--- src/rtl/regfile_pkg.sv ---
// rtl/regfile_pkg.sv - shared types and default constants for the multi-port register file
package regfile_pkg;

  // Clear engine states
  typedef enum logic [1:0] {
    IDLE  = 2'd0,
    CLEAR = 2'd1,
    DONE  = 2'd2
  } clr_state_t;

  // Default geometry of the datapath register file
  localparam int REGFILE_W        = 8;
  localparam int REGFILE_D        = 4;
  localparam int REGFILE_NR       = 2;
  localparam int REGFILE_ZERO_REG = 15;
  localparam int REGFILE_TAP0     = 13;
  localparam int REGFILE_TAP1     = 14;

  // Number of registers held for a given address width
  function automatic int num_regs(input int d);
    return 1 << d;
  endfunction

endpackage

--- src/rtl/regfile_clear_fsm.sv ---
// rtl/regfile_clear_fsm.sv - sequential clear engine walking every register index once
module regfile_clear_fsm
  import regfile_pkg::*;
#(
  parameter int D = REGFILE_D
) (
  input  logic         clk,
  input  logic         rst,
  input  logic         clear_req_i,
  output logic         clr_we_o,
  output logic [D-1:0] clr_addr_o,
  output logic         busy_o,
  output logic         clear_done_o
);

  clr_state_t   state_q, state_d;
  logic [D-1:0] idx_q, idx_d;

  // State and index registers; reset aborts any clear in progress
  always_ff @(posedge clk or posedge rst) begin
    if (rst) begin
      state_q <= IDLE;
      idx_q   <= '0;
    end else begin
      state_q <= state_d;
      idx_q   <= idx_d;
    end
  end

  // Next state: one register zeroed per CLEAR cycle, then a single DONE cycle
  always_comb begin
    state_d = state_q;
    idx_d   = idx_q;
    case (state_q)
      IDLE: begin
        if (clear_req_i) begin
          state_d = CLEAR;
          idx_d   = '0;
        end
      end
      CLEAR: begin
        idx_d = idx_q + 1'b1;
        if (idx_q == '1) begin
          state_d = DONE;
        end
      end
      DONE: begin
        state_d = IDLE;
      end
      default: begin
        state_d = IDLE;
      end
    endcase
  end

  // Outputs decoded from the current state only
  always_comb begin
    clr_we_o     = (state_q == CLEAR);
    clr_addr_o   = idx_q;
    busy_o       = (state_q != IDLE);
    clear_done_o = (state_q == DONE);
  end

endmodule

--- src/rtl/regfile_mp.sv ---
// rtl/regfile_mp.sv - multi-read-port register file with bypass, zero register, dirty map and clear engine
module regfile_mp
  import regfile_pkg::*;
#(
  parameter int W        = REGFILE_W,
  parameter int D        = REGFILE_D,
  parameter int NR       = REGFILE_NR,
  parameter int ZERO_REG = REGFILE_ZERO_REG,
  parameter int BYPASS   = 1,
  parameter int TAP0     = REGFILE_TAP0,
  parameter int TAP1     = REGFILE_TAP1
) (
  input  logic              clk,
  input  logic              reset,
  input  logic              write_en,
  input  logic [D-1:0]      waddr,
  input  logic [W-1:0]      data_in,
  input  logic [NR*D-1:0]   raddr,
  output logic [NR*W-1:0]   data_out,
  output logic [W-1:0]      tap0,
  output logic [W-1:0]      tap1,
  input  logic              clear_req,
  output logic              busy,
  output logic              clear_done,
  output logic [2**D-1:0]   dirty
);

  localparam int           NREG   = num_regs(D);
  localparam logic [D-1:0] ZADDR  = D'(ZERO_REG);
  localparam logic [D-1:0] T0ADDR = D'(TAP0);
  localparam logic [D-1:0] T1ADDR = D'(TAP1);
  localparam bit           BYP_ON = (BYPASS != 0);

  logic [W-1:0]    regs_q [NREG];
  logic [W-1:0]    regs_d [NREG];
  logic [NREG-1:0] dirty_q, dirty_d;

  logic            clr_we;
  logic [D-1:0]    clr_addr;
  logic            wr_acc;

  regfile_clear_fsm #(
    .D (D)
  ) u_clear_fsm (
    .clk          (clk),
    .rst          (reset),
    .clear_req_i  (clear_req),
    .clr_we_o     (clr_we),
    .clr_addr_o   (clr_addr),
    .busy_o       (busy),
    .clear_done_o (clear_done)
  );

  // A write lands only while the clear engine is idle and never on the zero register
  assign wr_acc = write_en && !busy && (waddr != ZADDR);

  // Next storage contents: the clear engine and the write port never act in the same cycle
  always_comb begin
    regs_d  = regs_q;
    dirty_d = dirty_q;
    if (clr_we) begin
      if (clr_addr != ZADDR) begin
        regs_d[clr_addr] = '0;
      end
      dirty_d[clr_addr] = 1'b0;
    end else if (wr_acc) begin
      regs_d[waddr]  = data_in;
      dirty_d[waddr] = 1'b1;
    end
  end

  // Storage and dirty bitmap
  always_ff @(posedge clk or posedge reset) begin
    if (reset) begin
      for (int i = 0; i < NREG; i++) begin
        regs_q[i] <= '0;
      end
      dirty_q <= '0;
    end else begin
      regs_q  <= regs_d;
      dirty_q <= dirty_d;
    end
  end

  assign dirty = dirty_q;

  // One combinational read path per port, each with its own bypass comparator
  for (genvar k = 0; k < NR; k++) begin : g_rd
    logic [D-1:0] ra;
    logic         hit;
    assign ra  = raddr[k*D +: D];
    assign hit = BYP_ON && wr_acc && (waddr == ra);
    assign data_out[k*W +: W] = (ra == ZADDR) ? '0 :
                                hit           ? data_in : regs_q[ra];
  end

  // Fixed taps obey the same zero and bypass rules as the read ports
  logic t0_hit, t1_hit;
  assign t0_hit = BYP_ON && wr_acc && (waddr == T0ADDR);
  assign t1_hit = BYP_ON && wr_acc && (waddr == T1ADDR);
  assign tap0   = (T0ADDR == ZADDR) ? '0 : t0_hit ? data_in : regs_q[T0ADDR];
  assign tap1   = (T1ADDR == ZADDR) ? '0 : t1_hit ? data_in : regs_q[T1ADDR];

endmodule

--- config.mk ---
export PLATFORM = ihp-sg13g2
export DESIGN_NAME = regfile_mp
export DESIGN_NICKNAME = d
export VERILOG_FILES = /design/src/rtl/regfile_pkg.sv /design/src/rtl/regfile_clear_fsm.sv /design/src/rtl/regfile_mp.sv
export SDC_FILE = /design/constraint.sdc
export NUM_CORES = 1
export LEC_CHECK = 0
export BUFFER_PORTS_ARGS = -buffer_cell sg13g2_buf_4
export CORE_UTILIZATION = 40
export CTS_BUF_LIST = sg13g2_buf_4 sg13g2_buf_8 sg13g2_buf_16
export CTS_CLUSTER_SIZE = 4
export DETAILED_ROUTE_END_ITERATION = 6
export GPL_TIMING_DRIVEN = 0
export HOLD_SLACK_MARGIN = 0.15
export SLEW_MARGIN = 5
export SYNTH_ARGS = -nofsm -noshare
export SYNTH_HDL_FRONTEND = slang
export SYNTH_HIERARCHICAL = 1
export SYNTH_SLANG_ARGS = --single-unit
--- constraint.sdc ---
create_clock -name clk -period 4.42 [get_ports clk]
set_input_delay 0.221 -clock clk [delete_from_list [all_inputs] [get_ports clk]]
set_output_delay 0.221 -clock clk [all_outputs]
set_load 0.02 [all_outputs]
--- ihp-sg13g2_excerpts/config.mk ---
# Some lines of ihp-sg13g2/config.mk
# A value set with ?= is a default, which the design's own settings replace.
export DONT_USE_CELLS += \
sg13g2_lgcp_1 \
sg13g2_sighold \
sg13g2_slgcp_1 \
sg13g2_dfrbp_2
export IO_PLACER_V ?= Metal2
export IO_PLACER_H ?= Metal3
export CORE_MARGIN ?= 17.5
export PLACE_DENSITY ?= 0.65
export MIN_ROUTING_LAYER    ?= Metal2
export MAX_ROUTING_LAYER    ?= Metal5
--- ihp-sg13g2_excerpts/tech.lef ---
# Some lines of ihp-sg13g2/lef/sg13g2_tech.lef
LAYER Metal1
  TYPE ROUTING ;
  DIRECTION HORIZONTAL ;
  PITCH 0.42 ;
  WIDTH 0.16 ;
END Metal1
LAYER Metal2
  TYPE ROUTING ;
  DIRECTION VERTICAL ;
  PITCH 0.48 ;
  WIDTH 0.20 ;
END Metal2
LAYER Metal3
  TYPE ROUTING ;
  DIRECTION HORIZONTAL ;
  PITCH 0.42 ;
  WIDTH 0.20 ;
END Metal3
LAYER Metal4
  TYPE ROUTING ;
  DIRECTION VERTICAL ;
  PITCH 0.48 ;
  WIDTH 0.20 ;
END Metal4
LAYER Metal5
  TYPE ROUTING ;
  DIRECTION HORIZONTAL ;
  PITCH 0.42 ;
  WIDTH 0.20 ;
END Metal5
# Some lines of ihp-sg13g2/lef/sg13g2_stdcell.lef
SITE CoreSite
  CLASS CORE ;
  SIZE 0.48 BY 3.78 ;
END CoreSite
--- ihp-sg13g2_excerpts/setRC.tcl ---
# Some lines of ihp-sg13g2/setRC.tcl
# Resistance in kohm and capacitance in pF, per um of wire. Final timing uses extracted values instead.
set_layer_rc -layer Metal2 -resistance 2.53519E-03 -capacitance 1.69121E-04
set_layer_rc -layer Metal3 -resistance 1.54329E-03 -capacitance 1.82832E-04
set_layer_rc -layer Metal4 -resistance 6.31424E-04 -capacitance 1.66454E-04
set_layer_rc -layer Metal5 -resistance 6.84051E-04 -capacitance 8.57431E-05
set_wire_rc -signal -resistance 2.07259E-03 -capacitance 1.73072E-04
set_wire_rc -clock -resistance 2.48603E-03 -capacitance 1.44812E-04
--- ihp-sg13g2_excerpts/cells.lib ---
/* Excerpt of the cell library that the flow read, with its values unchanged. It holds, for a
   selection of cell families, the type with the most instances after synthesis of run 1. It also
   covers part of the worst setup path after synthesis of run 1. Delay tables are given for some
   arcs of that path, cut to the rows and columns near its slews and loads. Of an arc's conditions,
   only those that set its delay on the path are kept. Further tables are examples, with their first
   few index points only. Other cells, attributes and tables are omitted. */
/* ihp-sg13g2/lib/sg13g2_stdcell_typ_1p20V_25C.lib */
library (sg13g2_stdcell_typ_1p20V_25C) {
  delay_model : table_lookup;
  capacitive_load_unit (1,pf);
  leakage_power_unit : "1pW";
  time_unit : "1ns";
  voltage_unit : "1V";
  nom_temperature : 25;
  nom_voltage : 1.2;
  operating_conditions (sg13g2_stdcell_typ_1p20V_25C) {
    process : 1;
    temperature : 25;
    voltage : 1.2;
  }
  power_lut_template (POWER_7x7ds1) {
    variable_1 : input_transition_time;
    variable_2 : total_output_net_capacitance;
  }
  lu_table_template (TIMING_DELAY_7x7ds1) {
    variable_1 : input_net_transition;
    variable_2 : total_output_net_capacitance;
  }
  power_lut_template (passive_POWER_7x1ds1) {
    variable_1 : input_transition_time;
  }
  cell (sg13g2_a221oi_1) {
    area : 14.5152;
    pin (Y) {
      direction : "output";
      function : "!((A1*A2)+(B1*B2)+C1)";
      timing () {
        related_pin : "B2";
        timing_sense : negative_unate;
        timing_type : combinational;
        when : "(A1 * !A2 * B1 * !C1)";
        cell_rise (TIMING_DELAY_7x7ds1) {
          index_1 ("0.0186, 0.0966");
          index_2 ("0.001, 0.0234");
          values ( \
            "0.107336, 0.3069", \
            "0.136267, 0.33759" \
          );
        }
      }
    }
    pin (A1) {
      direction : "input";
      capacitance : 0.00296655;
    }
    pin (A2) {
      direction : "input";
      capacitance : 0.00300247;
    }
    pin (B1) {
      direction : "input";
      capacitance : 0.00292453;
    }
    pin (B2) {
      direction : "input";
      capacitance : 0.00302059;
    }
    pin (C1) {
      direction : "input";
      capacitance : 0.0028559;
    }
  }
  cell (sg13g2_and2_1) {
    area : 9.072;
    pin (X) {
      direction : "output";
      function : "(A*B)";
      timing () {
        related_pin : "A";
        timing_sense : positive_unate;
        timing_type : combinational;
        cell_rise (TIMING_DELAY_7x7ds1) {
          index_1 ("0.0186, 0.0966");
          index_2 ("0.001, 0.0234, 0.039");
          values ( \
            "0.0662975, 0.135082, 0.178785", \
            "0.0984872, 0.168245, 0.211872" \
          );
        }
      }
    }
    pin (A) {
      direction : "input";
      capacitance : 0.00254256;
    }
    pin (B) {
      direction : "input";
      capacitance : 0.00253612;
    }
  }
  cell (sg13g2_buf_8) {
    area : 23.5872;
    pin (X) {
      direction : "output";
      function : "A";
      timing () {
        related_pin : "A";
        timing_sense : positive_unate;
        timing_type : combinational;
        cell_fall (TIMING_DELAY_7x7ds1) {
          index_1 ("0.0186, 0.0966, 0.174");
          index_2 ("0.001, 0.1872");
          values ( \
            "0.0630408, 0.128584", \
            "0.100198, 0.166951", \
            "0.124937, 0.193854" \
          );
        }
      }
    }
    pin (A) {
      direction : "input";
      capacitance : 0.00856578;
    }
  }
  cell (sg13g2_dfrbpq_1) {
    area : 48.9888;
    cell_leakage_power : 510.516;
    pin (Q) {
      direction : "output";
      function : "IQ";
      timing () {
        related_pin : "CLK";
        timing_sense : non_unate;
        timing_type : rising_edge;
        cell_fall (TIMING_DELAY_7x7ds1) {
          index_1 ("0.0186, 0.0966");
          index_2 ("0.001, 0.0234");
          values ( \
            "0.154285, 0.209118", \
            "0.191894, 0.246853" \
          );
        }
      }
    }
    pin (CLK) {
      direction : "input";
      capacitance : 0.00276968;
      internal_power () {
        rise_power (passive_POWER_7x1ds1) {
          index_1 ("0.0186, 0.0966");
          values ( \
            "0.0110468, 0.0106605" \
          );
        }
      }
    }
    pin (D) {
      direction : "input";
      capacitance : 0.00141962;
    }
    pin (RESET_B) {
      direction : "input";
      capacitance : 0.00508666;
    }
    ff (IQ,IQN) {
      clear : "RESET_B'";
      clocked_on : "CLK";
      next_state : "D";
    }
  }
  cell (sg13g2_inv_1) {
    area : 5.4432;
    cell_leakage_power : 63.0032;
    pin (Y) {
      direction : "output";
      function : "!(A)";
    }
    pin (A) {
      direction : "input";
      capacitance : 0.00286745;
    }
  }
  cell (sg13g2_nand2_1) {
    area : 7.2576;
    cell_leakage_power : 81.2456;
    pin (Y) {
      direction : "output";
      function : "!(A*B)";
    }
    pin (A) {
      direction : "input";
      capacitance : 0.00288593;
    }
    pin (B) {
      direction : "input";
      capacitance : 0.00297812;
    }
  }
  cell (sg13g2_nor2b_1) {
    area : 9.072;
    pin (Y) {
      direction : "output";
      function : "!(A+!B_N)";
      timing () {
        related_pin : "A";
        timing_sense : negative_unate;
        timing_type : combinational;
        cell_rise (TIMING_DELAY_7x7ds1) {
          index_1 ("0.0186, 0.0966");
          index_2 ("0.001, 0.0234");
          values ( \
            "0.035322, 0.168088", \
            "0.0582541, 0.20336" \
          );
        }
      }
    }
    pin (A) {
      direction : "input";
      capacitance : 0.00292348;
    }
    pin (B_N) {
      direction : "input";
      capacitance : 0.00226593;
    }
  }
  cell (sg13g2_o21ai_1) {
    area : 9.072;
    cell_leakage_power : 126.64;
    pin (Y) {
      direction : "output";
      function : "!((A1+A2)*B1)";
      internal_power () {
        related_pin : "B1";
        rise_power (POWER_7x7ds1) {
          index_1 ("0.0186, 0.0966, 0.174");
          index_2 ("0.001, 0.0234, 0.039");
          values ( \
            "0.00172614, 0.00224959, 0.00224182", \
            "0.00156982, 0.00200902, 0.00204874", \
            "0.00172095, 0.00186158, 0.00200056" \
          );
        }
      }
    }
    pin (A1) {
      direction : "input";
      capacitance : 0.00337155;
    }
    pin (A2) {
      direction : "input";
      capacitance : 0.0033406;
    }
    pin (B1) {
      direction : "input";
      capacitance : 0.00320963;
    }
  }
  cell (sg13g2_or2_2) {
    area : 10.8864;
    pin (X) {
      direction : "output";
      function : "(A+B)";
      timing () {
        related_pin : "B";
        timing_sense : positive_unate;
        timing_type : combinational;
        cell_fall (TIMING_DELAY_7x7ds1) {
          index_1 ("0.0186, 0.0966, 0.174");
          index_2 ("0.001, 0.0468");
          values ( \
            "0.114227, 0.192783", \
            "0.148559, 0.22736", \
            "0.176515, 0.256731" \
          );
        }
      }
    }
    pin (A) {
      direction : "input";
      capacitance : 0.00245609;
    }
    pin (B) {
      direction : "input";
      capacitance : 0.00228363;
    }
  }
}
Word level (Yosys, flattened, before mapping)
Index checks and enable logic that the tools add are counted.
{"block": "classes", "bitwise_logic": 9, "add_sub_neg": 1, "n_lt_le_gt_ge": 10, "mux": 31, "eq_ne": 14, "n_reduce_logical": 18}
{"operator": "128-bit 2-to-1 mux", "count": 3}
{"operator": "128-bit AND", "count": 1}
{"operator": "128-bit bitwise mux", "count": 1}
{"operator": "128-bit inverter", "count": 1}
{"operator": "8-bit 2-to-1 mux", "count": 12}
{"operator": "8-bit binary-select mux with 4-bit select", "count": 2}
{"operator": "8-bit demux with 4-bit select", "count": 2}
{"operator": "16-bit 2-to-1 mux", "count": 2}
{"operator": "4-bit equality test, second input constant", "count": 5}
{"operator": "5-bit >= comparator, second input constant", "count": 4}
{"operator": "4-bit inverter with 5-bit output", "count": 4}
{"operator": "16-bit AND", "count": 1}
{"operator": "16-bit inverter", "count": 1}
{"operator": "16-bit bitwise OR", "count": 1}
{"operator": "1-bit logical AND", "count": 10}
{"operator": "4-bit by 5-bit less-than comparator with 1-bit output, second input constant", "count": 2}
{"operator": "5-bit by 1-bit less-than comparator with 1-bit output, second input constant", "count": 2}
{"operator": "1-bit demux with 4-bit select", "count": 2}
{"operator": "4-bit equality test", "count": 2}
{"operator": "4-bit by 1-bit >= comparator with 1-bit output, second input constant", "count": 2}
{"operator": "4-bit != test, second input constant", "count": 2}
{"operator": "4-bit case mux with 2 select lines", "count": 1}
{"operator": "2-bit AND reduction", "count": 3}
{"operator": "2-bit nonzero test", "count": 3}
{"operator": "other kinds (11)", "count": 14}
{"block": "totals", "ff_bits": 150}

Logic depth before layout (Yosys ltp)
Gate-level depths: netlist of run 1.
{"block": "depth", "ltp_word": 9, "ltp_mapped": 10, "ltp_nobuf": 6}

Modules after synthesis
Netlist of run 1, hierarchy kept.
{"module": "regfile_mp", "instances": 1, "cells_each": 945, "area_each_um2": 16447.3}
{"module": "regfile_clear_fsm", "instances": 1, "cells_each": 35, "area_each_um2": 584.2}

Least setup slack after synthesis of run 1
OpenSTA, ideal clock, no wires.
{"block": "synth_timing", "path_kind": "reg2out", "startpoint": "reg u_clear_fsm.state_q[1]", "endpoint": "out data_out[3]", "required_ns": 4.199, "stages_incl_launch_ff": 10, "path_slack_ns": 2.924, "t_arrival_ns": 1.275, "n_path_buf": 4, "path_cell_list": "dfrbpq_1 > buf_8 > or2_2 > nor2b_1 > buf_2 > and2_1 > buf_4 > buf_4 > a221oi_1 > a221oi_1"}
{"block": "synth_between", "elab_chain_cells": 7}
{"item": "start: declaration", "line_no": "regfile_clear_fsm.sv:16", "source": "clr_state_t state_q, state_d;"}
{"item": "start signal: assignment", "line_no": "regfile_clear_fsm.sv:25", "source": "state_q <= state_d;"}
{"item": "2-bit nonzero test", "line_no": "regfile_clear_fsm.sv:60", "source": "busy_o = (state_q != IDLE);"}
{"item": "named net busy", "line_no": "regfile_mp.sv:23", "source": "output logic busy,"}
{"item": "1-bit zero test", "line_no": "regfile_mp.sv:55", "source": "assign wr_acc = write_en && !busy && (waddr != ZADDR);"}
{"item": "1-bit logical AND (2 in a row)", "line_no": "regfile_mp.sv:55"}
{"item": "1-bit logical AND", "line_no": "regfile_mp.sv:92", "source": "assign hit = BYP_ON && wr_acc && (waddr == ra);"}
{"item": "8-bit 2-to-1 mux", "line_no": "regfile_mp.sv:94", "source": "hit ? data_in : regs_q[ra];"}
{"item": "8-bit 2-to-1 mux", "line_no": "regfile_mp.sv:93", "source": "assign data_out[k*W +: W] = (ra == ZADDR) ? '0 :"}
{"item": "end: declaration", "line_no": "regfile_mp.sv:19", "source": "output logic [NR*W-1:0] data_out,"}
The timed path passes the listed nets, and every way through them passes these cells.

Final worst setup path of run 1
{"block": "layout_timing", "startpoint": "reg u_clear_fsm.state_q[1]", "endpoint": "out data_out[4]"}
{"block": "layout_between", "elab_chain_cells": 7}
{"item": "2-bit nonzero test", "line_no": "regfile_clear_fsm.sv:60"}
{"item": "1-bit zero test", "line_no": "regfile_mp.sv:55"}
{"item": "1-bit logical AND (2 in a row)", "line_no": "regfile_mp.sv:55"}
{"item": "1-bit logical AND", "line_no": "regfile_mp.sv:92"}
{"item": "8-bit 2-to-1 mux", "line_no": "regfile_mp.sv:94"}
{"item": "8-bit 2-to-1 mux", "line_no": "regfile_mp.sv:93"}
No other way between the ends.

Use of the excerpt's cells after synthesis of run 1
{"cell": "dfrbpq_1", "count": 150, "total_area_um2": 7348.3}
{"cell": "nand2_1", "count": 130, "total_area_um2": 943.5}
{"cell": "o21ai_1", "count": 124, "total_area_um2": 1124.9}
{"cell": "inv_1", "count": 104, "total_area_um2": 566.1}
{"cell": "a221oi_1", "count": 32, "total_area_um2": 464.5}
{"cell": "nor2b_1", "count": 10, "total_area_um2": 90.7}
{"cell": "and2_1", "count": 8, "total_area_um2": 72.6}
{"cell": "buf_8", "count": 6, "total_area_um2": 141.5}
{"cell": "or2_2", "count": 2, "total_area_um2": 21.8}
{"cell": "other types (25)", "count": 414, "total_area_um2": 6257.6}
{"cell": "total", "count": 980, "total_area_um2": 17031.5}

Worst setup path after synthesis of run 1, arc by arc
OpenSTA, ideal clock, no wires.
{"block": "synth_path_start", "path_kind": "reg2out", "launch_clk_at_ns": 0.0000}
{"cell": "dfrbpq_1", "pins": "CLK -> Q", "edge_in_out": "rise -> fall", "input_slew_ns": 0.0000, "load_pF": 0.0084, "cell_delay_ns": 0.1635, "t_out_ns": 0.1635}
{"cell": "buf_8", "pins": "A -> X", "edge_in_out": "fall -> fall", "input_slew_ns": 0.0358, "load_pF": 0.0272, "cell_delay_ns": 0.0805, "t_out_ns": 0.2440}
{"cell": "or2_2", "pins": "B -> X", "edge_in_out": "fall -> fall", "input_slew_ns": 0.0263, "load_pF": 0.0251, "cell_delay_ns": 0.1589, "t_out_ns": 0.4028}
{"cell": "nor2b_1", "pins": "A -> Y", "edge_in_out": "fall -> rise", "input_slew_ns": 0.0659, "load_pF": 0.0027, "cell_delay_ns": 0.0596, "t_out_ns": 0.4625}
{"cell": "buf_2", "pins": "A -> X", "edge_in_out": "rise -> rise", "input_slew_ns": 0.0504, "load_pF": 0.0205, "cell_delay_ns": 0.1014, "t_out_ns": 0.5639}
{"cell": "and2_1", "pins": "A -> X", "edge_in_out": "rise -> rise", "input_slew_ns": 0.0539, "load_pF": 0.0126, "cell_delay_ns": 0.1166, "t_out_ns": 0.6805}
{"cell": "buf_4", "pins": "A -> X", "edge_in_out": "rise -> rise", "input_slew_ns": 0.0641, "load_pF": 0.0294, "cell_delay_ns": 0.1186, "t_out_ns": 0.7991}
{"cell": "buf_4", "pins": "A -> X", "edge_in_out": "rise -> rise", "input_slew_ns": 0.0476, "load_pF": 0.0267, "cell_delay_ns": 0.1075, "t_out_ns": 0.9066}
{"cell": "a221oi_1", "pins": "A1 -> Y", "edge_in_out": "rise -> fall", "input_slew_ns": 0.0445, "load_pF": 0.0030, "cell_delay_ns": 0.0722, "t_out_ns": 0.9788}
{"cell": "a221oi_1", "pins": "B2 -> Y", "edge_in_out": "fall -> rise", "input_slew_ns": 0.0686, "load_pF": 0.0200, "cell_delay_ns": 0.2961, "t_out_ns": 1.2749}
{"block": "synth_path_end", "t_arrival_ns": 1.2749, "required_ns": 4.1990, "path_slack_ns": 2.9241}

==> impl_metrics.py, run 1 <==
metrics = {
    "timing": {
        "rsz0062_at_grt": "false",
        "fin_crit_ns": 2.624,
        "slew_violations": 0,
        "hold_violations": 0,
        "min_period_over_period": 0.5938,
        "fin_skew_ns": 0.007956,
        "tns_ns": 0,
        "whs_ns": 0.1768,
        "fanout_violations": 1,
        "setup_violations": 0,
        "fmax_ghz": 0.3810,
        "worstMarginPinSlew_ns": 0.4761,
        "slew_headroom": 0.8101,
    },
    "cts": {
        "clk_pin_slew_ns": 0.03,
        "cts_buffers": 49,
        "clock_latency_ns": 0.38,
        "htreeDepth": 5,
        "cts_resized": 0,
        "post-cts-setup-buffers": 0,
        "cts_num_sinks": 150,
        "cts_max_path_buffers": 3,
        "cts_tree": "built",
        "clockRootBuffer": "buf_8",
    },
    "synth": {
        "yosysWarnings": 4,
        "synth_cell_types": 34,
        "avgSynthCellArea_um2": 17.38,
        "synth_top_area_share": 0.4315,
        "yosys-top-cells-area": "dfrbpq_1 (43%), mux4_1 (13%), o21ai_1 (6.6%), nand2_1 (5.5%), mux2_1 (3.6%)",
        "synth.most_common_cell": "dfrbpq_1",
        "synthTopCellsByCount": "dfrbpq_1 (150), nand2_1 (130), o21ai_1 (124)",
        "postSynthCellCount": 980,
        "synth_nets": 1004,
        "ys.flop_type": "dfrbpq_1",
        "syn_area_mm2": 0.01703,
        "yosysTopAreaCell": "dfrbpq_1",
        "yosysSeqAreaShare": 0.4315,
        "ys_seq_elements": 150,
    },
    "grt": {
        "grt_max_degree": 17,
        "grt.total_usage": 0.1067,
        "overflow": 0,
        "grt_pass1_vias": 8582,
        "grt_pass1_wl_mm": 67.99,
        "antenna_found_initial": 0,
    },
    "power": {
        "p_leak_nw": 1497,
        "powerDensity_mw_per_mm2": 290.2,
        "p_seq_frac": 0.465,
        "ir_drop_uv": 4997,
        "power.internal_w": 0.004295,
        "switchingPower_w": 0.001553,
        "clock_power_share": 0.271,
        "switching_share": 0.2655,
        "p_comb_frac": 0.264,
    },
    "placed_design": {
        "hpwl_mm": 36.97,
        "gp_congestion": 0.4991,
        "portBuffers": 57,
    },
    "die": {
        "taps": 0,
        "start_util": 0.4052,
        "fp.coreArea_mm2": 0.04203,
        "die_y_um": 241.3,
        "io_pins": 74,
        "rows": 54,
        "die_area_mm2": 0.05825,
        "die_x_um": 241.3,
    },
    "drt": {
        "wl_per_cell_um": 39.71,
        "drc": 0,
        "routed-wl-metal4_mm": 3.448,
        "metal2_length_mm": 21.32,
        "num_vias": 8519,
        "antenna_left": 0,
        "routed_via_density": 7.147,
        "wl_metal3_mm": 22.46,
        "drt_iter0_markers": 632,
        "drtPass1Iterations": 5,
        "wl_mm": 47.34,
    },
    "setup_path": {
        "reg2reg_slack_ns": 2.24,
        "critical_path_buf_inv_count": 7,
        "path_max_fanout": 8,
        "crit_type": "flop to output pin",
        "cp_cell_sequence": "buf_8, or2_2, nor2b_1, buf_2, and2_1, buf_4, buf_1, buf_4, buf_1, a221oi_1, a221oi_1, buf_4",
        "crit_slowest_cell": "a221oi_1",
        "start_kind": "flop",
        "arrival_ns": 2.40,
        "cpPeakStageDelay_ns": 0.28,
        "crit_top_cell": "buf_4",
        "cp-end-kind": "output pin",
        "critical_path.top_delay_family": "buffers and inverters",
        "cp.required_ns": 4.20,
    },
    "final_layout": {
        "nNetsFinal": 1208,
        "syn_to_final_growth_pct": 18.37,
        "drive_above_1_share": 0.1510,
        "fill_cells": 2420,
        "num_antenna_cells": 0,
    },
    "hold_path": {
        "min_path_type": "primary input to flop",
    },
    "status": {
        "outcome": "finished, violations left",
        "violations": "fanout limit",
    },
    "flow_run": {
        "timing.max_cap.violations": 0,
    },
}
layout by cell type, fill, tap and decap left out, drive strengths merged, types with 10 or more instances in the layout:
cell | Yosys | layout
dfrbpq | 150 | 150
nor2 | 14 | 14
nor4 | 17 | 17
nand2b | 42 | 42
nor2b | 10 | 10
mux2 | 34 | 34
o21ai | 124 | 124
a21o | 19 | 19
a21oi | 14 | 14
buf | 108 | 305
mux4 | 58 | 58
nand2 | 130 | 130
or2 | 14 | 14
a221oi | 32 | 32
or3 | 13 | 13
nand3 | 38 | 38
and3 | 15 | 15
inv | 105 | 115
per-layer routing:
metal / part of all wire / up-vias / GRT usage
Metal1: - / 4008 / -
Metal2: 0.45 / 4064 / 0.2384
Metal3: 0.47 / 437 / 0.1832
Metal4: 0.073 / 10 / 0.01021
Metal5: 0.0024 / - / 0.0006579
cell families (layout without fill, tap and decap cells):
group                     after synthesis  in the layout  share of synthesized area
xor gates and xnor gates                8              8                   0.006818
buffers and inverters                 213            425                     0.1029
AOI/OAI and AO/OA                     195            195                     0.1204
and+or+nand+nor                       322            322                     0.1725
muxes                                  92             92                     0.1660
DFF                                   150            150                     0.4315
flip-flops by register name, summed over array words and instances (netlist names):
| signal | cells |
|---|---|
| regs_q | 128 |
| u_clear_fsm/clr_addr_o | 4 |
| u_clear_fsm/state_q | 2 |
| dirty | 16 |
power groups by stage:
stage | combinational [W] | sequential [W] | clock [W]
after global routing | 0.00166 | 0.00276 | 0.00164
after global placement | 0.00145 | 0.00274 | 0
after detailed placement | 0.00152 | 0.00273 | 0
after CTS | 0.00154 | 0.00272 | 0.00158
after floorplan | 0.00101 | 0.00267 | 0
final | 0.00154 | 0.00272 | 0.00158
final cells by class:
| class | count | area [um2] | area share |
|---|---|---|---|
| Clock inverter | 10 | 54.43 | 0.002700 |
| Clock buffer | 49 | 1504 | 0.07461 |
| Sequential cell | 150 | 7348 | 0.3645 |
| Timing Repair Buffer | 153 | 1569 | 0.07785 |
| Buffer | 108 | 1179 | 0.05850 |
| Multi-Input combinational cell | 617 | 7931 | 0.3934 |
| Inverter | 105 | 573.4 | 0.02844 |
path summary, 6_finish.rpt:
| check | startpoint | end | depth (start not counted) |
|---|---|---|---|
| worst min register to register | regs_q[0]$_DFFE_PP0P_ | regs_q[0]$_DFFE_PP0P_ | 1 |
| max in group asynchronous | reset | regs_q[2]$_DFFE_PP0P_ | 7 |
| worst min-delay path | data_in[4] | regs_q[84]$_DFFE_PP0P_ | 3 |
| min in group asynchronous | reset | u_clear_fsm/clr_addr_o[1]$_DFFE_PP0P_ | 2 |
| worst max register to register | u_clear_fsm/state_q[1]$_DFFE_PP0P_ | regs_q[16]$_DFFE_PP0P_ | 12 |
| worst max-delay path | u_clear_fsm/state_q[1]$_DFFE_PP0P_ | data_out[4] | 12 |
worst register-to-register path, delay by kind of cell, from the launching register on:
family | cells | stage delay, ns
and+or+nand+nor | 2 | 0.36
AOI/OAI and AO/OA | 1 | 0.15
buffers and inverters | 9 | 1.35
DFF | 1 | 0.18
metrics by stage:
stage / cells / cell area, um2 / setup slack, ns / util / power (W)
finish: 1192 / 20160 / 1.796 / 0.4796 / 0.005850
global route: 1192 / 20160 / 1.687 / 0.4796 / 0.006063
CTS: 1192 / 20160 / 1.829 / 0.4796 / 0.005834
detailed placement: 1128 / 18520 / 2.058 / 0.4406 / 0.004251
global placement: 1037 / 17860 / 0.4427 / 0.4249 / 0.004192
floorplan: 980 / 17030 / 1.535 / - / 0.003673
repair_timing:
| item | CTS | global route |
|---|---|---|
| hold buffers | 5 | 0 |
| endpoints found under the hold margin | 9 | 0 |
| setup endpoints to repair | 0 | 0 |
Power figures use the tool's default switching activity.
==> run 2, diff against run 1 <==
- ABC_AREA: not set -> 1
- clock period: 4.42 -> 2.2 ns (I/O delays scaled with it)
==> impl_metrics.py, run 2 <==
metrics = {
    "die": {
        "die_x_um": 253.5,
        "fp.coreArea_mm2": 0.04695,
        "start_util": 0.4067,
        "die_y_um": 253.5,
        "die_area_mm2": 0.06425,
        "taps": 0,
        "rows": 57,
        "io_pins": 74,
    },
    "cts": {
        "cts_num_sinks": 150,
        "cts_max_path_buffers": 3,
        "cts_tree": "built",
        "cts_buffers": 49,
        "clk_pin_slew_ns": 0.03,
        "clockRootBuffer": "buf_8",
        "clock_latency_ns": 0.38,
        "htreeDepth": 5,
    },
    "placed_design": {
        "dpl_cell_area_mm2": 0.02090,
        "hpwl_mm": 47.09,
        "portBuffers": 65,
        "dp_worst_setup_slack_ns": 0.1151,
        "gp_congestion": 0.5536,
    },
    "drt": {
        "drtPass1Iterations": 5,
        "wl_per_cell_um": 33.04,
        "highest_layer": "Metal5",
        "wl_mm": 59.97,
        "metal2_length_mm": 26.92,
        "routed-wl-metal4_mm": 6.105,
        "num_vias": 11950,
        "routed_via_density": 6.585,
        "antenna_left": 0,
        "wl_metal3_mm": 26.69,
        "drc": 0,
        "drt_iter0_markers": 918,
    },
    "timing": {
        "fin_skew_ns": 0.01442,
        "worstMarginPinSlew_ns": 0.3701,
        "hold_violations": 0,
        "min_period_over_period": 0.9566,
        "slew_headroom": 0.8524,
        "slew_violations": 0,
        "fmax_ghz": 0.4752,
        "fanout_violations": 1,
        "setup_slack_ns": 0.09549,
        "setup_violations": 0,
        "fin_crit_ns": 2.105,
    },
    "synth": {
        "synth.most_common_cell": "nand2_1",
        "ys.flop_type": "dfrbpq_1",
        "synth_cell_types": 27,
        "synth_nets": 1576,
        "synth_top_area_share": 0.3848,
        "synthTopCellsByCount": "nand2_1 (474), nand3_1 (237), o21ai_1 (181)",
        "postSynthCellCount": 1552,
        "syn_area_mm2": 0.01909,
        "yosys-top-cells-area": "dfrbpq_1 (38%), nand2_1 (18%), nand3_1 (11%), o21ai_1 (8.6%), inv_1 (3.9%)",
        "ys_seq_elements": 150,
        "yosysWarnings": 4,
        "yosysTopAreaCell": "dfrbpq_1",
        "avgSynthCellArea_um2": 12.30,
        "yosysSeqAreaShare": 0.3848,
    },
    "final_layout": {
        "fill_cells": 2828,
        "seq_area_mm2": 0.007348,
        "largest_reg_flops": 128,
        "fin_area_mm2": 0.02279,
        "final_util": 0.4853,
        "largest_register": "regs_q",
        "layout_common_cells": "nand2_1 (474), nand3_1 (237), o21ai_1 (181)",
        "drive_above_1_share": 0.1570,
        "final_common_cell": "nand2_1",
        "multiInputGateArea_mm2": 0.009700,
        "syn_to_final_growth_pct": 19.33,
        "num_antenna_cells": 0,
        "nNetsFinal": 1831,
    },
    "power": {
        "p_leak_nw": 1642,
        "ir_drop_uv": 19960,
        "powerDensity_mw_per_mm2": 535.3,
    },
    "setup_path": {
        "start_kind": "primary input",
        "arrival_ns": 1.99,
        "timing.rr.start": "u_clear_fsm/state_q[1]$_DFFE_PP0P_",
        "path_max_fanout": 8,
        "crit_type": "primary input to output pin",
        "cp.required_ns": 2.09,
        "crit_path_start": "raddr[4]",
        "cp-end-kind": "output pin",
    },
    "status": {
        "violations": "fanout limit",
        "outcome": "finished, violations left",
    },
    "grt": {
        "antenna_found_initial": 0,
        "grt.total_usage": 0.1219,
        "overflow": 0,
        "grt_pass1_vias": 11450,
        "grt_max_degree": 17,
        "grt_pass1_wl_mm": 87.44,
    },
    "hold_path": {
        "min_from": "write_en",
        "min_path_type": "primary input to flop",
    },
    "flow_run": {
        "timing.max_cap.violations": 0,
    },
}
## run 2: cell types whose count changed after synthesis, moves of 32 or more
cell	before	now
o21ai_1	124	181
a221oi_1	32	0
nand2_2	0	62
nand3_1	38	237
nand2_1	130	474
mux4_1	58	0
inv_1	104	136
nor2_1	14	101
nand2b_1	42	6
mux2_1	34	0
## run 2: path summary, 6_finish.rpt
kind | endpoint | slack (ns) | depth (start not counted)
setup / recovery | data_out[14] | 0.1 | 12
setup reg to reg | regs_q[51]$_DFFE_PP0P_ | 0.33 | 14
hold / removal | dirty[14]$_DFFE_PP0P_ | 0.19 | 6
hold reg to reg | regs_q[2]$_DFFE_PP0P_ | 0.27 | 1
min in group asynchronous | u_clear_fsm/clr_addr_o[0]$_DFFE_PP0P_ | 0.47 | 3
max in group asynchronous | regs_q[62]$_DFFE_PP0P_ | 0.97 | 6
## run 2: cells by family (layout without fill, tap and decap cells)
group | count (synthesis) | in the layout | synth area share
simple gates | 936 | 936 | 0.4008
buf+inv | 249 | 512 | 0.1085
compound gates | 209 | 209 | 0.09976
flops | 150 | 150 | 0.3848
xor+xnor | 8 | 8 | 0.006081
## run 2: area by class of cell
type / instances / area share
Multi-Input combinational cell: 1153 / 0.4257
Sequential cell: 150 / 0.3225
Timing Repair Buffer: 204 / 0.09213
Clock buffer: 49 / 0.06601
Buffer: 106 / 0.05582
Inverter: 143 / 0.03544
Clock inverter: 10 / 0.002389
## run 2: critical path, stage by stage
cell and delay [ns]:
buf_4 0.08, buf_2 0.10, buf_1 0.19, buf_2 0.15, buf_1 0.22, buf_2 0.18, buf_1 0.24, nand3_1 0.13
nand3_1 0.09, nand3_1 0.14, a21oi_1 0.19, buf_4 0.16
## run 2: per-layer routing
metal | vias up | track usage
Metal4 | 20 | 0.01175
Metal5 | - | 0.0005351
Metal2 | 5634 | 0.2936
Metal1 | 5584 | -
Metal3 | 713 | 0.1933
## run 2: report_power, final
part,internal [W],switching [W]
combinational,0.00136,0.00235
clock,0.00217,0.00104
sequential,0.00484,0.000427
## run 2: stage by stage
stage | cells | hold slack, ns | setup TNS [ns] | total power [W]
3_3_place_gp | 1617 | 0.2581 | -1.320 | 0.008669
6_report | 1815 | 0.1892 | 0 | 0.01220
4_1_cts | 1811 | 0.1664 | 0 | 0.01211
3_5_place_dp | 1736 | 0.2602 | 0 | 0.008890
5_1_grt | 1815 | 0.2020 | -0.01178 | 0.01269
2_1_floorplan | 1552 | 0.2494 | 0 | 0.007389
## run 2: what timing repair did
item,CTS,global route
hold buffers,16,0
hold endpoints to repair,40,0
gates resized for setup,0,7
setup endpoints to repair,0,12
setup buffers,0,4
==> run 3, diff against run 2 <==
- CORE_MARGIN: not set -> 25
- CTS_BUF_LIST: sg13g2_buf_4 sg13g2_buf_8 sg13g2_buf_16 -> sg13g2_buf_16
==> impl_metrics.py, run 3 (synthesis results as in run 2) <==
metrics = {
    "status": {
        "outcome": "finished, violations left",
        "violations": "fanout limit",
    },
    "final_layout": {
        "largest_reg_flops": 128,
        "nNetsFinal": 1821,
        "num_antenna_cells": 0,
        "final_common_cell": "nand2_1",
        "largest_register": "regs_q",
        "syn_to_final_growth_pct": 22.23,
        "drive_above_1_share": 0.1557,
        "fill_cells": 2817,
        "final_util": 0.4971,
        "layout_common_cells": "nand2_1 (474), nand3_1 (237), o21ai_1 (181)",
    },
    "hold_path": {
        "min_path_type": "primary input to flop",
    },
    "drt": {
        "routed_via_density": 6.653,
        "wl_mm": 61.07,
        "drtPass1Iterations": 5,
        "antenna_left": 0,
        "metal2_length_mm": 27.65,
        "drc": 0,
        "drt_iter0_markers": 1050,
        "wl_per_cell_um": 33.83,
        "wl_metal3_mm": 27.12,
        "routed-wl-metal4_mm": 6.006,
        "num_vias": 12010,
    },
    "setup_path": {
        "cp.required_ns": 2.09,
        "critical_path_buf_inv_count": 8,
        "path_max_fanout": 8,
        "crit_path_start": "raddr[4]",
        "cp.depth": 12,
        "cp_cell_sequence": "buf_4, buf_2, buf_1, buf_2, buf_1, buf_2, buf_1, nand3_1, nand3_1, nand3_1, a21oi_1, buf_4",
        "start_kind": "primary input",
        "critical_path.top_delay_family": "buffers and inverters",
        "r2r-end": "regs_q[75]$_DFFE_PP0P_",
        "crit_type": "primary input to output pin",
        "rr_worst_depth": 10,
        "cpPeakStageDelay_ns": 0.26,
        "reg2reg_slack_ns": 0.28,
        "arrival_ns": 2.03,
        "crit_end": "data_out[14]",
        "cp-end-kind": "output pin",
        "timing.rr.start": "u_clear_fsm/clr_addr_o[1]$_DFFE_PP0P_",
        "crit_slowest_cell": "buf_1",
    },
    "power": {
        "power.internal_w": 0.009438,
        "ir_drop_uv": 10750,
        "switching_share": 0.3011,
        "powerDensity_mw_per_mm2": 578.6,
        "switchingPower_w": 0.004066,
        "clock_power_share": 0.332,
        "p_seq_frac": 0.391,
        "p_leak_nw": 1619,
        "p_comb_frac": 0.277,
    },
    "die": {
        "die_area_mm2": 0.07208,
        "rows": 57,
        "start_util": 0.4067,
        "die_x_um": 268.5,
        "taps": 0,
        "die_y_um": 268.5,
        "io_pins": 74,
        "fp.coreArea_mm2": 0.04695,
    },
    "grt": {
        "antenna_found_initial": 0,
        "grt.total_usage": 0.1097,
        "overflow": 0,
        "grt_max_degree": 17,
        "grt_pass1_vias": 11540,
        "grt_pass1_wl_mm": 88.75,
    },
    "cts": {
        "cts_buffers": 49,
        "cts_num_sinks": 150,
        "cts_tree": "built",
        "clk_pin_slew_ns": 0.02,
        "clockRootBuffer": "buf_16",
        "cts_max_path_buffers": 3,
        "htreeDepth": 5,
        "post-cts-setup-buffers": 0,
        "clock_latency_ns": 0.29,
    },
    "timing": {
        "fin_crit_ns": 2.140,
        "setup_violations": 0,
        "slew_violations": 0,
        "rsz0062_at_grt": "false",
        "tns_ns": 0,
        "fmax_ghz": 0.4673,
        "worstMarginPinSlew_ns": 0.3723,
        "whs_ns": 0.1832,
        "fanout_violations": 1,
        "hold_violations": 0,
        "slew_headroom": 0.8515,
        "setup_slack_ns": 0.05983,
        "fin_skew_ns": 0.01098,
        "min_period_over_period": 0.9728,
    },
    "placed_design": {
        "hpwl_mm": 48.46,
        "portBuffers": 65,
        "dp_worst_setup_slack_ns": 0.07702,
        "gp_congestion": 0.5540,
    },
    "flow_run": {
        "timing.max_cap.violations": 0,
    },
}
==> run 3: cell count changes in the layout (fill, tap and decap cells not counted) <==
cell	change
buf_16	+33
buf_8	-33
dlygate4sd3_1	-7
a21oi_1	+4
a21oi_2	-4
buf_1	-3
buf_2	+1
buf_4	-1
==> run 3: power groups by stage <==
stage	Sequential, W	Clock [W]	Combinational (W)
4_1_cts	0.00527	0.00447	0.00369
5_1_grt	0.00534	0.00460	0.00406
6_report	0.00528	0.00448	0.00375
3_3_place_gp	0.00531	0	0.00338
3_5_place_dp	0.00529	0	0.00365
2_1_floorplan	0.00522	0	0.00217
==> run 3: worst min-delay path by stage <==
stage,from,slack (ns),end,depth (start not counted)
floorplan,regs_q[0]$_DFFE_PP0P_,0.25,regs_q[0]$_DFFE_PP0P_,1
global placement,regs_q[2]$_DFFE_PP0P_,0.26,regs_q[2]$_DFFE_PP0P_,1
detailed placement,regs_q[0]$_DFFE_PP0P_,0.26,regs_q[0]$_DFFE_PP0P_,1
CTS,data_in[2],0.16,regs_q[58]$_DFFE_PP0P_,3
global route,data_in[2],0.17,regs_q[58]$_DFFE_PP0P_,3
finish,data_in[2],0.18,regs_q[58]$_DFFE_PP0P_,3
==> run 3: layer usage <==
layer   share of wire  GRT usage  vias up
Metal2           0.45     0.2607     5676
Metal5         0.0047   0.001235        -
Metal4          0.098    0.01199       24
Metal3           0.44     0.1745      740
Metal1              -          -     5569
==> run 3: cell type report <==
class	count	area (um2)	area share
buffer	106	1266	0.05426
multi-input combinational	1153	9678	0.4146
inverter	143	807.4	0.03459
sequential	150	7348	0.3148
clock buffer	49	2223	0.09523
timing repair buffer	194	1963	0.08411
clock inverter	10	54.43	0.002332
==> run 3: repair_timing <==
item | in CTS | in global routing
setup endpoints to repair | 0 | 5
resized for setup | 0 | 2
hold buffers | 9 | 0
endpoints found under the hold margin | 18 | 0
==> run 3: metrics by stage <==
step | std cells | instance area, um2 | total power [W]
floorplan | 1552 | 19100 | 0.007389
global placement | 1617 | 20040 | 0.008692
detailed placement | 1737 | 20910 | 0.008948
CTS | 1805 | 23340 | 0.01343
global route | 1805 | 23340 | 0.01400
finish | 1805 | 23340 | 0.01351
==> run 3: worst register-to-register path, stage delays in order, from the launching register on <==
cell and delay, ns:
dfrbpq_1 0.19, buf_1 0.18, nand2_2 0.12, o21ai_1 0.16
buf_8 0.12, buf_1 0.29, nand2_2 0.25, o21ai_1 0.19
buf_4 0.19, nand2_1 0.06, o21ai_1 0.04
